--- src/rtl/sram_burst_pkg.sv ---
// Shared types and SRAM opcode constants for the SRAM burst initiator.
package sram_burst_pkg;

  typedef enum logic [1:0] {
    IDLE   = 2'd0,
    RUN_RD = 2'd1,
    RUN_WR = 2'd2
  } state_t;

  localparam logic SRAM_OP_READ  = 1'b1;
  localparam logic SRAM_OP_WRITE = 1'b0;

endpackage

--- src/rtl/sram_rd_skid.sv ---
// Single-entry read-data holding register; a new capture wins over a drain
// in the same cycle, so the beat stays valid and ordering is preserved.
module sram_rd_skid #(
  parameter int EleLen = 32
) (
  input  logic              clk,
  input  logic              rst,
  input  logic              i_capture,
  input  logic [EleLen-1:0] i_data,
  input  logic              i_ready,
  output logic              o_valid,
  output logic [EleLen-1:0] o_data
);

  logic              r_valid;
  logic [EleLen-1:0] r_data;

  always_ff @(posedge clk) begin
    if (rst) begin
      r_valid <= 1'b0;
      r_data  <= '0;
    end else if (i_capture) begin
      r_valid <= 1'b1;
      r_data  <= i_data;
    end else if (r_valid && i_ready) begin
      r_valid <= 1'b0;
    end
  end

  assign o_valid = r_valid;
  assign o_data  = r_data;

endmodule

--- src/rtl/sram_burst_initiator.sv ---
// Burst master for the single-port SRAM element array: one command at a time,
// streaming write data in or read data out. Optional SRAM_BURST_STALL_CNT_EN
// adds a saturating stall_cycles counter output.
module sram_burst_initiator
  import sram_burst_pkg::*;
#(
  parameter int EleLen      = 32,
  parameter int EleIdxWidth = 10,
  parameter int LenWidth    = EleIdxWidth + 1
) (
`ifdef SRAM_BURST_STALL_CNT_EN
  output logic [31:0]            stall_cycles,
`endif
  input  logic                   clk,
  input  logic                   rst,
  input  logic                   cmd_valid,
  output logic                   cmd_ready,
  input  logic                   cmd_read,
  input  logic [EleIdxWidth-1:0] cmd_addr,
  input  logic [LenWidth-1:0]    cmd_len,
  input  logic                   wr_valid,
  output logic                   wr_ready,
  input  logic [EleLen-1:0]      wr_data,
  output logic                   rd_valid,
  input  logic                   rd_ready,
  output logic [EleLen-1:0]      rd_data,
  output logic                   done,
  output logic                   sram_valid,
  output logic                   sram_read_or_write,
  output logic [EleIdxWidth-1:0] sram_addr,
  output logic [EleLen-1:0]      sram_write_ele,
  input  logic                   sram_ready,
  input  logic [EleLen-1:0]      sram_read_ele,
  output logic [1:0]             dbg_state
);

  // Every interface transfers exactly on a cycle where valid && ready are both
  // high at the clock edge; valid never depends on ready of the same channel
  // except the read path, which only requests when the skid slot can take it.

  state_t                 r_state;
  state_t                 w_next_state;
  logic [EleIdxWidth-1:0] r_cur_addr;
  logic [LenWidth-1:0]    r_remaining;
  logic                   r_done;
  logic [EleIdxWidth-1:0] r_addr_hold;
  logic [EleLen-1:0]      r_wdata_hold;
  logic                   r_rw_hold;
  logic                   w_cmd_accept;
  logic                   w_retire;
  logic                   w_rd_capture;
  logic                   w_last_beat;

  assign w_last_beat = (r_remaining == LenWidth'(1));

  always_ff @(posedge clk) begin
    if (rst) r_state <= IDLE;
    else     r_state <= w_next_state;
  end

  // Reset gates every request output so an abandoned burst issues nothing.
  always_comb begin
    w_next_state       = r_state;
    w_cmd_accept       = 1'b0;
    w_retire           = 1'b0;
    w_rd_capture       = 1'b0;
    cmd_ready          = 1'b0;
    wr_ready           = 1'b0;
    sram_valid         = 1'b0;
    sram_read_or_write = r_rw_hold;
    sram_addr          = r_addr_hold;
    sram_write_ele     = r_wdata_hold;
    if (!rst) begin
      case (r_state)
        IDLE: begin
          cmd_ready = 1'b1;
          if (cmd_valid) begin
            w_cmd_accept = 1'b1;
            if (cmd_len != '0) w_next_state = cmd_read ? RUN_RD : RUN_WR;
          end
        end
        RUN_WR: begin
          sram_valid         = wr_valid;
          sram_read_or_write = SRAM_OP_WRITE;
          sram_addr          = r_cur_addr;
          sram_write_ele     = wr_data;
          wr_ready           = sram_ready;
          w_retire           = wr_valid && sram_ready;
          if (w_retire && w_last_beat) w_next_state = IDLE;
        end
        RUN_RD: begin
          sram_valid         = !rd_valid || rd_ready;
          sram_read_or_write = SRAM_OP_READ;
          sram_addr          = r_cur_addr;
          w_retire           = sram_valid && sram_ready;
          w_rd_capture       = w_retire;
          if (w_retire && w_last_beat) w_next_state = IDLE;
        end
        default: w_next_state = IDLE;
      endcase
    end
  end

  always_ff @(posedge clk) begin
    if (rst) begin
      r_cur_addr   <= '0;
      r_remaining  <= '0;
      r_done       <= 1'b0;
      r_addr_hold  <= '0;
      r_wdata_hold <= '0;
      r_rw_hold    <= SRAM_OP_READ;
    end else begin
      r_done <= (w_cmd_accept && (cmd_len == '0)) || (w_retire && w_last_beat);
      if (w_cmd_accept) begin
        r_cur_addr  <= cmd_addr;
        r_remaining <= cmd_len;
      end else if (w_retire) begin
        r_cur_addr  <= r_cur_addr + 1'b1;
        r_remaining <= r_remaining - 1'b1;
      end
      // Snapshot what was driven so IDLE keeps presenting the last request.
      if (r_state != IDLE) begin
        r_addr_hold <= sram_addr;
        r_rw_hold   <= sram_read_or_write;
      end
      if (r_state == RUN_WR) r_wdata_hold <= wr_data;
    end
  end

  sram_rd_skid #(.EleLen(EleLen)) u_rd_skid (
    .clk      (clk),
    .rst      (rst),
    .i_capture(w_rd_capture),
    .i_data   (sram_read_ele),
    .i_ready  (rd_ready),
    .o_valid  (rd_valid),
    .o_data   (rd_data)
  );

`ifdef SRAM_BURST_STALL_CNT_EN
  logic [31:0] r_stall_cycles;

  always_ff @(posedge clk) begin
    if (rst || w_cmd_accept) begin
      r_stall_cycles <= '0;
    end else if ((r_state != IDLE) && sram_valid && !sram_ready &&
                 (r_stall_cycles != 32'hFFFF_FFFF)) begin
      r_stall_cycles <= r_stall_cycles + 32'd1;
    end
  end

  assign stall_cycles = r_stall_cycles;
`endif

  assign done      = r_done;
  assign dbg_state = r_state;

endmodule

--- config.mk ---
export PLATFORM = asap7
export DESIGN_NAME = sram_burst_initiator
export DESIGN_NICKNAME = d
export VERILOG_FILES = /design/src/rtl/sram_burst_pkg.sv /design/src/rtl/sram_rd_skid.sv /design/src/rtl/sram_burst_initiator.sv
export SDC_FILE = /design/constraint.sdc
export NUM_CORES = 1
export LEC_CHECK = 0
export ABC_AREA = 1
export BUFFER_PORTS_ARGS = -buffer_cell BUFx2_ASAP7_75t_R
export CAP_MARGIN = 25
export CORE_MARGIN = 2.5
export CORE_UTILIZATION = 32
export CORNER = TC
export DETAILED_ROUTE_END_ITERATION = 8
export PLACE_DENSITY = 0.61
export SYNTH_ARGS = -nofsm -noshare
export SYNTH_HDL_FRONTEND = slang
export SYNTH_SLANG_ARGS = --single-unit
--- constraint.sdc ---
# times in ps, capacitances in fF
create_clock -name clk -period 750 [get_ports clk]
set_input_delay 150 -clock clk [delete_from_list [all_inputs] [get_ports clk]]
set_output_delay 150 -clock clk [all_outputs]
set_load 1 [all_outputs]
* Word level (Yosys, flattened, before mapping)
Cells that the tools add are included.
** Storage, ports and cells
- Flip-flop bits (word level) :: 100
- Bits of input ports :: 92
- Output and inout port bits :: 82
- Logic and storage cells :: 67
** Cells by class
- $add $sub $neg :: 2
- Eq/ne operators :: 7
- Mux-type cells :: 31
- Reductions and logical operators :: 18
** Operators with widths (number)
- $mux 32 :: 2
- $mux 10 :: 4
- $mux 11 :: 2
- $mux 1 :: 14
- $eq 11x1->1 const B :: 1
- $logic_not 11->1 :: 1
- $reduce_bool 11->1 :: 1
- $sub 11x1->11 const B :: 1
- $add 10x1->10 const B :: 1
- $mux 2 :: 5
- $ne 2x2->1 const B :: 4
- $logic_and 1x1->1 :: 7
- $pmux 1 s2 :: 3
- $pmux 2 s3 :: 1
- $reduce_bool 2->1 :: 3
- $reduce_and 4->1 :: 1
- $eq 2x1->1 const B :: 1
- $eq 2x2->1 const B :: 1
- $logic_not 2->1 :: 1
- $logic_or 1x1->1 :: 2
- $reduce_or 2->1 :: 1
- $logic_not 1->1 :: 1

* Depth between registers and ports, before layout
Gate-level depths: netlist of run 1.
- Depth in word-level cells :: 7
- Depth in mapped cells :: 8
- Depth with buffers taken out :: 8

* Modules after synthesis
A second synthesis of run 1 with hierarchy kept.
** Second synthesis, totals
- Cells, all modules :: 613
- Area, all modules :: 80.030 um2
** Modules (own cells, without submodules)
- sram_burst_initiator :: times used 1, cells each 436, area each 53.742 um2, sequential area each 19.537 um2
- sram_rd_skid :: times used 1, cells each 177, area each 26.288 um2, sequential area each 9.623 um2

* Worst setup path after synthesis of run 1
Ideal clock, no wire load.
- Kind :: input -> output
- Start :: in rst
- End :: out sram_addr[0]
- Arrival :: 295.2 ps
- Data required time :: 600.0 ps
- Setup slack :: 304.8 ps
- Stages :: 6
- Buffers on the path :: 2
- Cell sequence :: INVx1 > BUFx2 > AO21x1 > BUFx2 > NOR2x1 > AO21x1
** On the way
- Longest elaborated chain between the ends :: 1
** Ends and longest elaborated chain
- start: declaration :: RTL line sram_burst_initiator.sv:15 : input logic rst,
- $mux 10 :: RTL line sram_burst_initiator.sv:73 : if (!rst) begin
- end: declaration :: RTL line sram_burst_initiator.sv:30 : output logic [EleIdxWidth-1:0] sram_addr,
No other way between the ends.

* Worst setup path after layout of run 1
- Start :: in rst
- End :: out sram_addr[7]
Same word-level chain as after synthesis.

==> impl_results.md, run 1 <==
* Die Area at 402 µm²
* Area of the multi-input gates at 36.5 µm²
* Ys async rst share at 0%
* Global-route wire length before repair at 2.77 mm
* Commonest non-fill, non-tap cells in the layout: 173 x BUFx2, 100 x DFFHQNx1, 95 x INVx1
* Hold Path Class: reg2reg
* Hold buffer count at CTS at 0
* Share of cells above drive strength 1 at 30.8%
* Worst endpoint data arrival time at 434 ps
* Area grow syn2layout at 21.2%
* Fill cell count at 1169
* CTS HTree Levels at 3
* Commonest non-fill, non-tap cell in the layout: BUFx2
* Pwr Density at 3940 mW/mm²
* Post-Place Worst Slack at 169 ps
* Antenna diode count at 0
* Setup Viol. Count Final at 0
* YS warnings at 1
* Gr usage total at 5.37%
* Core Area at 223 µm²
* FF+latch count, synth at 100
* Fin. Hold Viols at 0
* Post-Route Setup TNS at 0 ps
* # rows at 55
* Clk Latency, worst-skew pair at 67 ps
* Height of the die at 20.1 µm
* Synth cell types at 33
* Via count at 5397
* Slew HR at 37.7%
* Leakage at 79.4 nW
* CP endpoint kind: primary output
* DR WL/cell at 2.13 µm
* Worst setup margin at 166 ps
* Total CTS buffers at 9
* CTS sink cnt at 100
* Initial DRC count at 132
* Residual DRC at 0
* Clk buf depth at 2
* Syn_area_per_cell at 0.123 µm²
* Sequential-to-total area share from yosys stat at 40.2%
* Final #Nets at 837
* CTS tree: built
* DRT Pass-1 Iters at 3
* ANT nets after route at 0
* Fin crit share at 77.9%
* Final worst path period need at 584 ps
* Post-synth top area cell: DFFHQNx1
* Status: completed
* Starting Density at 32.6%
* Register area at 29.2 µm²
* Area contributors post-synth: DFFHQNx1 40%, AO21x1 10%, NOR2x1 8.6%
* Post-CTS sizing at 0
* Final slew viol count at 0
* Measured slew at the worst slew-check pin at 199 ps
* Hold_ws at 66.2 ps
* Maximum VDD drop at 0.000755 V
* Fmax at 1710 MHz
* Crit path kind: in2out
* Clock slew at reported path FFs at 28 ps
* Clock Root Buffer: BUFx4
* Post-CTS setup buffer count at 0
* I/O Pins at 174
* Hpwl dp at 1.40 mm
* Mapped Area at 72.6 µm²
* Yosys top cell area share at 40.2%
* WL final at 1.83 mm
* RD Place Congestion at 0.524
* Worst path required time at 600 ps
* Setup crit start kind: input port
* Syn Inst Count at 590
* Most used DFF post-synth: DFFHQNx1
* GRT overflow at 0
* Number of port buffers at 173
* Vias per Instance at 6.28
* RSZ-0062 raised after global routing: no
* Vias in the first global route at 4906
* Clock skew at 4.95 ps
* Number of max-cap violations at 0
* Critical path peak fanout at 22
* Pin count of the biggest net entering global routing at 98
* Syn Nets at 682
* Die span in x at 20.1 µm
## cell type report
type	instances	area share, %
clock inverter	5	0.729
inverter	99	5.02
sequential	100	33.2
multi-input combinational	358	41.5
clock buffer	10	1.18
timing repair buffer	177	14.8
tap	110	3.65
## sequential cells by signal (all words and copies together) (netlist names)
register / cells
r_rw_hold: 1
done: 1
r_remaining: 11
r_cur_addr: 10
r_wdata_hold: 32
dbg_state: 2
r_addr_hold: 10
u_rd_skid.o_data: 32
u_rd_skid.o_valid: 1
## logic make-up (layout without fill, tap and decap cells)
group	after synthesis	in the layout	synth area share, %
xor+xnor	7	7	1.55
flops	100	100	40.2
compound gates	170	170	25.3
buf+inv	132	291	9.56
simple gates	181	181	23.4
## path summary, 6_finish.rpt
kind / slack, ps / to / cells after the start / startpoint
min: 66 / r_remaining[5] / 1 / r_remaining[5]
max reg2reg: 372 / r_remaining[9] / 8 / dbg_state[1]
min reg2reg: 66 / r_remaining[5] / 1 / r_remaining[5]
max: 166 / sram_addr[7] / 6 / rst
## Yosys cell counts (all sizes together), types with 3 or more instances
| cell | instances |
|---|---|
| OA21 | 6 |
| AO22 | 32 |
| NAND2 | 39 |
| DFFHQN | 100 |
| AOI21 | 19 |
| AOI221 | 3 |
| BUF | 33 |
| AND2 | 13 |
| OAI21 | 17 |
| AO21 | 83 |
| OA211 | 3 |
| OR3 | 3 |
| NOR2 | 74 |
| NOR3 | 6 |
| AND3 | 38 |
| NAND3 | 6 |
| AOI211 | 3 |
| XOR2 | 6 |
| INV | 99 |
## routing by layer
layer / wire, µm / up-vias / GRT usage [%]
M4: 214 / 104 / 3.30
M3: 697 / 297 / 8.60
M2: 772 / 2768 / 12.0
M6: 0 / 0 / 0
M7: 0 / - / 0
M5: 146 / 4 / 2.73
M1: - / 2224 / -
## where the power goes
group,total (mW),switching (mW),internal [mW]
registers,0.178,0.00696,0.171
clock network,0.0836,0.0558,0.0278
logic,0.0840,0.0458,0.0381
## critical path, cell delays in order
cell	delay (ps)
BUFx2	62
NOR3x1	50
AO21x1	86
NOR2x1	23
AO21x1	23
BUFx2	23
## metrics by stage
| stage | area [µm²] | instances | total power, mW | utilization [%] |
|---|---|---|---|---|
| after floorplan | 72.6 | 590 | 0.247 | - |
| after global placement | 86.3 | 844 | 0.271 | 38.7 |
| after detailed placement | 86.3 | 844 | 0.271 | 38.7 |
| after CTS | 87.9 | 859 | 0.350 | 39.5 |
| after global routing | 87.9 | 859 | 0.360 | 39.5 |
| final | 87.9 | 859 | 0.346 | 39.5 |
(Power assumes the default switching activity.)
==> inputs of run 2 (changes only) <==
- ABC_AREA: 1 -> 0
- clock period: 750 -> 570 ps (I/O delays scaled with it)
==> impl_results.md, run 2 <==
* Status: completed (unchanged)
* Area of the multi-input gates at 35.4 µm² (was 36.5 µm²)
* Clock slew at reported path FFs at 32 ps (was 28 ps)
* Yosys top cell area share at 40.6% (was 40.2%)
* Global-route wire length before repair at 2.89 mm (was 2.77 mm)
* Setup crit start kind: flop (was input port)
* WL M3 at 764 µm (was 697 µm)
* Core Area at 217 µm² (was 223 µm²)
* Gr usage total at 5.65% (was 5.37%)
* Most used DFF post-synth: DFFHQNx1 (unchanged)
* Final slew viol count at 0 (unchanged)
* DRT Pass-1 Iters at 4 (was 3)
* Area grow syn2layout at 21.2% (about the same)
* Die span in x at 20.0 µm (was 20.1 µm)
* WL final at 1.91 mm (was 1.83 mm)
* Mapped Area at 71.8 µm² (was 72.6 µm²)
* Final Total Pwr at 0.487 mW (was 0.346 mW)
* ANT nets after route at 0 (unchanged)
* Count leader, synth: DFFHQNx1 (unchanged)
* Post-CTS sizing at 0 (unchanged)
* Commonest non-fill, non-tap cells in the layout: 173 x BUFx2, 100 x DFFHQNx1, 80 x INVx1 (was 173 x BUFx2, 100 x DFFHQNx1, 95 x INVx1)
* Hold_ws at 57.3 ps (was 66.2 ps)
* Final worst path period need at 513 ps
* M2 wire length at 692 µm (was 772 µm)
* Via count at 5466 (was 5397)
* Crit path kind: reg2out (was in2out)
* CTS sink cnt at 100 (unchanged)
* Register area at 29.2 µm² (unchanged)
* YS warnings at 1 (unchanged)
* Pwr Density at 5600 mW/mm² (was 3940 mW/mm²)
* Syn Inst Count at 558 (was 590)
* Pin count of the biggest net entering global routing at 66 (was 98)
* M4 wire length at 261 µm (was 214 µm)
* I/O Pins at 174 (unchanged)
* Syn Nets at 650 (was 682)
* RD Place Congestion at 0.529 (was 0.524)
* Commonest cells post-synth: 100 x DFFHQNx1, 80 x INVx1, 74 x OA21x2 (was 100 x DFFHQNx1, 96 x INVx1, 83 x AO21x1)
* Die Area at 399 µm² (was 402 µm²)
* Post-Route Setup TNS at 0 ps (unchanged)
* Worst endpoint data arrival time at 399 ps (was 434 ps)
* CTS tree: built (unchanged)
* Antenna diode count at 0 (unchanged)
* DP Cell Count at 800 (was 844)
* CTS HTree Levels at 3 (unchanged)
* Fill cell count at 1106 (was 1169)
* Final std cells w/o fill at 816 (was 859)
* GRT overflow at 0 (unchanged)
* Number of port buffers at 173 (unchanged)
* Share of cells above drive strength 1 at 50.3% (was 30.8%)
* Leakage at 83.4 nW (was 79.4 nW)
* Reg2Reg Setup Slack at 222 ps (was 372 ps)
* Total CTS buffers at 9 (unchanged)
* Final #Nets at 795 (was 837)
* Hold buffer count at CTS at 0 (unchanged)
* Fin crit share at 90.0%
* Clk Latency, worst-skew pair at 68 ps (was 67 ps)
* Setup Viol. Count Final at 0 (unchanged)
* Worst path required time at 456 ps (was 600 ps)
* Post-synth top area cell: DFFHQNx1 (unchanged)
* Synth cell types at 35 (was 33)
* Placed cell areas at 84.5 µm² (was 86.3 µm²)
* Worst setup margin at 57.1 ps (was 166 ps)
* Ys async rst share at 0% (unchanged)
* Fmax at 1950 MHz
* Height of the die at 20.0 µm (was 20.1 µm)
* Clk buf depth at 2 (unchanged)
* Critical path peak fanout at 32 (was 22)
* Sequential-to-total area share from yosys stat at 40.6% (was 40.2%)
* Starting Density at 33.0% (was 32.6%)
* FF+latch count, synth at 100 (unchanged)
* Hpwl dp at 1.51 mm (was 1.40 mm)
* Design area at 87.0 µm² (was 87.9 µm²)
* CP endpoint kind: primary output (unchanged)
* Measured slew at the worst slew-check pin at 212 ps (was 199 ps)
* Number of max-cap violations at 0 (unchanged)
* Maximum VDD drop at 0.00124 V (was 0.000755 V)
* Slew HR at 33.6% (was 37.7%)
* Clock skew at 5.12 ps (was 4.95 ps)
* Area contributors post-synth: DFFHQNx1 41%, OA21x2 11%, AO22x1 5.9% (was DFFHQNx1 40%, AO21x1 10%, NOR2x1 8.6%)
* Vias in the first global route at 5228 (was 4906)
* # rows at 54 (was 55)
* Post-CTS setup buffer count at 0 (unchanged)
* Clock Root Buffer: BUFx4 (unchanged)
* Vias per Instance at 6.70 (was 6.28)
* Residual DRC at 0 (unchanged)
* Commonest non-fill, non-tap cell in the layout: BUFx2 (unchanged)
* DR WL/cell at 2.34 µm (was 2.13 µm)
* Post-Place Worst Slack at 100 ps (was 169 ps)
* Fin. Hold Viols at 0 (unchanged)
* Hold Path Class: reg2reg (unchanged)
* Initial DRC count at 146 (was 132)
* Fin util at 40.0% (was 39.5%)
* RSZ-0062 raised after global routing: no (unchanged)
* Syn_area_per_cell at 0.129 µm² (was 0.123 µm²)
## run 2: logic make-up (layout without fill, tap and decap cells)
kind of cell / after synthesis / count (layout) / share of synthesized area [%]
adders and majority gates: 1 / 1 / 0.183
buffers and inverters: 125 / 275 / 10.0
and+or+nand+nor: 121 / 121 / 15.3
DFF: 100 / 100 / 40.6
xor gates and xnor gates: 5 / 5 / 1.12
AOI/OAI and AO/OA: 206 / 206 / 32.7
## run 2: area by class of cell
| class | count | share of cell area (%) |
|---|---|---|
| clock buffer | 10 | 1.56 |
| inverter | 83 | 4.33 |
| timing repair buffer | 176 | 15.0 |
| tap | 108 | 3.62 |
| multi-input combinational | 333 | 40.7 |
| clock inverter | 6 | 1.21 |
| sequential | 100 | 33.5 |
## run 2: per-layer routing
metal | global-route usage [%] | part of all wire (%)
M2 | 11.0 | 36
M3 | 9.35 | 40
M4 | 3.95 | 14
M5 | 3.94 | 10
M6 | 0 | 0
M7 | 0 | 0
## run 2: power by group
| group | internal (mW) | total, mW | switching (mW) |
|---|---|---|---|
| Clock | 0.0532 | 0.132 | 0.0790 |
| Combinational | 0.0614 | 0.113 | 0.0511 |
| Sequential | 0.229 | 0.242 | 0.0124 |
## run 2: path summary, 6_finish.rpt
check	from	endpoint	cells after the start
worst max-delay path	dbg_state[0]	sram_write_ele[18]	5
worst max register to register	dbg_state[0]	u_rd_skid.o_data[21]	6
worst min-delay path	r_cur_addr[4]	r_cur_addr[4]	1
worst min register to register	r_cur_addr[4]	r_cur_addr[4]	1
## run 2: critical path, stage by stage (launching register included)
cell	delay, ps
DFFHQNx1	102
INVx2	26
OR3x1	100
OR2x2	52
OA21x2	19
BUFx2	20
==> inputs of run 3 (changes only) <==
- MAX_ROUTING_LAYER: not set -> M5
==> impl_results.md, run 3 (synthesis results as in run 2) <==
* Status: completed (unchanged)
* CP max-delay cell: DFFHQNx1 (unchanged)
* CP endpoint kind: primary output (unchanged)
* Final slew viol count at 0 (unchanged)
* Clk buf depth at 2 (unchanged)
* DP Cell Count at 800 (unchanged)
* Hold Path Class: reg2reg (unchanged)
* Vias in the first global route at 5181 (was 5228)
* Critical path peak fanout at 32 (unchanged)
* Via count at 5397 (was 5466)
* Vias per Instance at 6.61 (was 6.70)
* Die Area at 399 µm² (unchanged)
* Global-route wire length before repair at 2.88 mm (was 2.89 mm)
* Worst Reg-to-Reg Cells at 6 (unchanged)
* Fin. Hold Viols at 0 (unchanged)
* Critical path depth at 5 (unchanged)
* Fmax at 1960 MHz (was 1950 MHz)
* CP Cell Sequence: INVx2, OR3x1, OR2x2, OA21x2, BUFx2 (unchanged)
* Maximum VDD drop at 0.00124 V (about the same)
* RD Place Congestion at 0.558 (was 0.529)
* Core Area at 217 µm² (unchanged)
* Total CTS buffers at 9 (unchanged)
* CTS sink cnt at 100 (unchanged)
* Hpwl dp at 1.50 mm (was 1.51 mm)
* Clock Root Buffer: BUFx4 (unchanged)
* Setup Viol. Count Final at 0 (unchanged)
* Leakage at 83.4 nW (unchanged)
* Hold buffer count at CTS at 0 (unchanged)
* Commonest non-fill, non-tap cell in the layout: BUFx2 (unchanged)
* Number of max-cap violations at 0 (unchanged)
* Share of cells above drive strength 1 at 50.3% (unchanged)
* # rows at 54 (unchanged)
* Hold depth at 1 (unchanged)
* GRT overflow at 0 (unchanged)
* Commonest non-fill, non-tap cells in the layout: 173 x BUFx2, 100 x DFFHQNx1, 80 x INVx1 (unchanged)
* Starting Density at 33.0% (unchanged)
* RSZ-0062 raised after global routing: no (unchanged)
* Fill cell count at 1066 (was 1106)
* Initial DRC count at 137 (was 146)
* M4 wire length at 204 µm (was 261 µm)
* ANT nets after route at 0 (unchanged)
* Post-CTS sizing at 0 (unchanged)
* Worst path required time at 456 ps (about the same)
* Post-Route Setup TNS at 0 ps (unchanged)
* Slew HR at 33.7% (was 33.6%)
* Clock slew at reported path FFs at 32 ps (about the same)
* Clk Latency, worst-skew pair at 68 ps (about the same)
* Final #Nets at 795 (unchanged)
* Register area at 29.2 µm² (unchanged)
* Height of the die at 20.0 µm (unchanged)
* WL final at 1.91 mm (about the same)
* Final worst path period need at 511 ps (was 513 ps)
* Area grow syn2layout at 21.2% (unchanged)
* WL M3 at 800 µm (was 764 µm)
* Pin count of the biggest net entering global routing at 66 (unchanged)
* Crit path kind: reg2out (unchanged)
* Pwr Density at 5600 mW/mm² (about the same)
* Residual DRC at 0 (unchanged)
* I/O Pins at 174 (unchanged)
* Die span in x at 20.0 µm (unchanged)
* Setup crit start kind: flop (unchanged)
* Fin util at 40.0% (unchanged)
* Worst endpoint data arrival time at 397 ps (was 399 ps)
* Fin crit share at 89.6% (was 90.0%)
* DR WL/cell at 2.34 µm (about the same)
* CTS HTree Levels at 3 (unchanged)
* Crit-path max cell delay at 101 ps (was 102 ps)
* Antenna diode count at 0 (unchanged)
* Hold_ws at 57.3 ps (about the same)
* Area of the multi-input gates at 35.4 µm² (unchanged)
* Final std cells w/o fill at 816 (unchanged)
* Gr usage total at 7.29% (was 5.65%)
* Final Total Pwr at 0.487 mW (about the same)
* Post-CTS setup buffer count at 0 (unchanged)
* Measured slew at the worst slew-check pin at 212 ps (about the same)
* Crit path max-delay family: simple AND/OR/NAND/NOR gates (unchanged)
* M2 wire length at 748 µm (was 692 µm)
* Number of port buffers at 173 (unchanged)
* Clock skew at 5.16 ps (was 5.12 ps)
* DRT Pass-1 Iters at 4 (unchanged)
* CTS tree: built (unchanged)
* Worst path bufs/invs at 2 (unchanged)
==> run 3: final timing paths <==
kind | startpoint | endpoint | slack, ps
worst max register to register | dbg_state[0] | u_rd_skid.o_data[21] | 225
worst min register to register | r_cur_addr[4] | r_cur_addr[4] | 57
worst min-delay path | r_cur_addr[4] | r_cur_addr[4] | 57
worst max-delay path | dbg_state[0] | sram_write_ele[21] | 59
==> run 3: area by class of cell <==
cell class | instances | share of cell area, %
multi-input cells | 333 | 40.7
flip-flops and latches | 100 | 33.5
repair buffers | 176 | 15.0
inverters | 83 | 4.33
well taps | 108 | 3.62
clock buffers | 10 | 1.56
clock inverters | 6 | 1.21
==> run 3: routing by layer <==
metal / global-route usage [%] / vias up / part of all wire, %
M1: - / 2188 / -
M2: 11.8 / 2813 / 39
M3: 9.75 / 291 / 42
M4: 3.02 / 105 / 11
M5: 3.12 / 0 / 8.1
M6: - / 0 / 0
M7: - / - / 0
==> run 3: worst register-to-register path: cells and delay by family, from the launching register on <==
family,cells,stage delay (ps)
flops,1,97
simple gates,2,85
compound gates,2,76
buf+inv,2,76
==> run 3: through the flow <==
step | cell area, µm² | setup WS [ps]
6_report | 87.0 | 59.1
2_1_floorplan | 71.8 | 164
3_3_place_gp | 84.5 | 109
3_5_place_dp | 84.5 | 101
5_1_grt | 87.0 | 38.3
4_1_cts | 87.0 | 57.0
==> run 3: where the power goes <==
group | internal [mW] | total [mW] | switching, mW | leakage [nW]
Combinational | 0.0614 | 0.113 | 0.0512 | 58.6
Clock | 0.0532 | 0.132 | 0.0790 | 2.57
Sequential | 0.229 | 0.242 | 0.0124 | 22.2
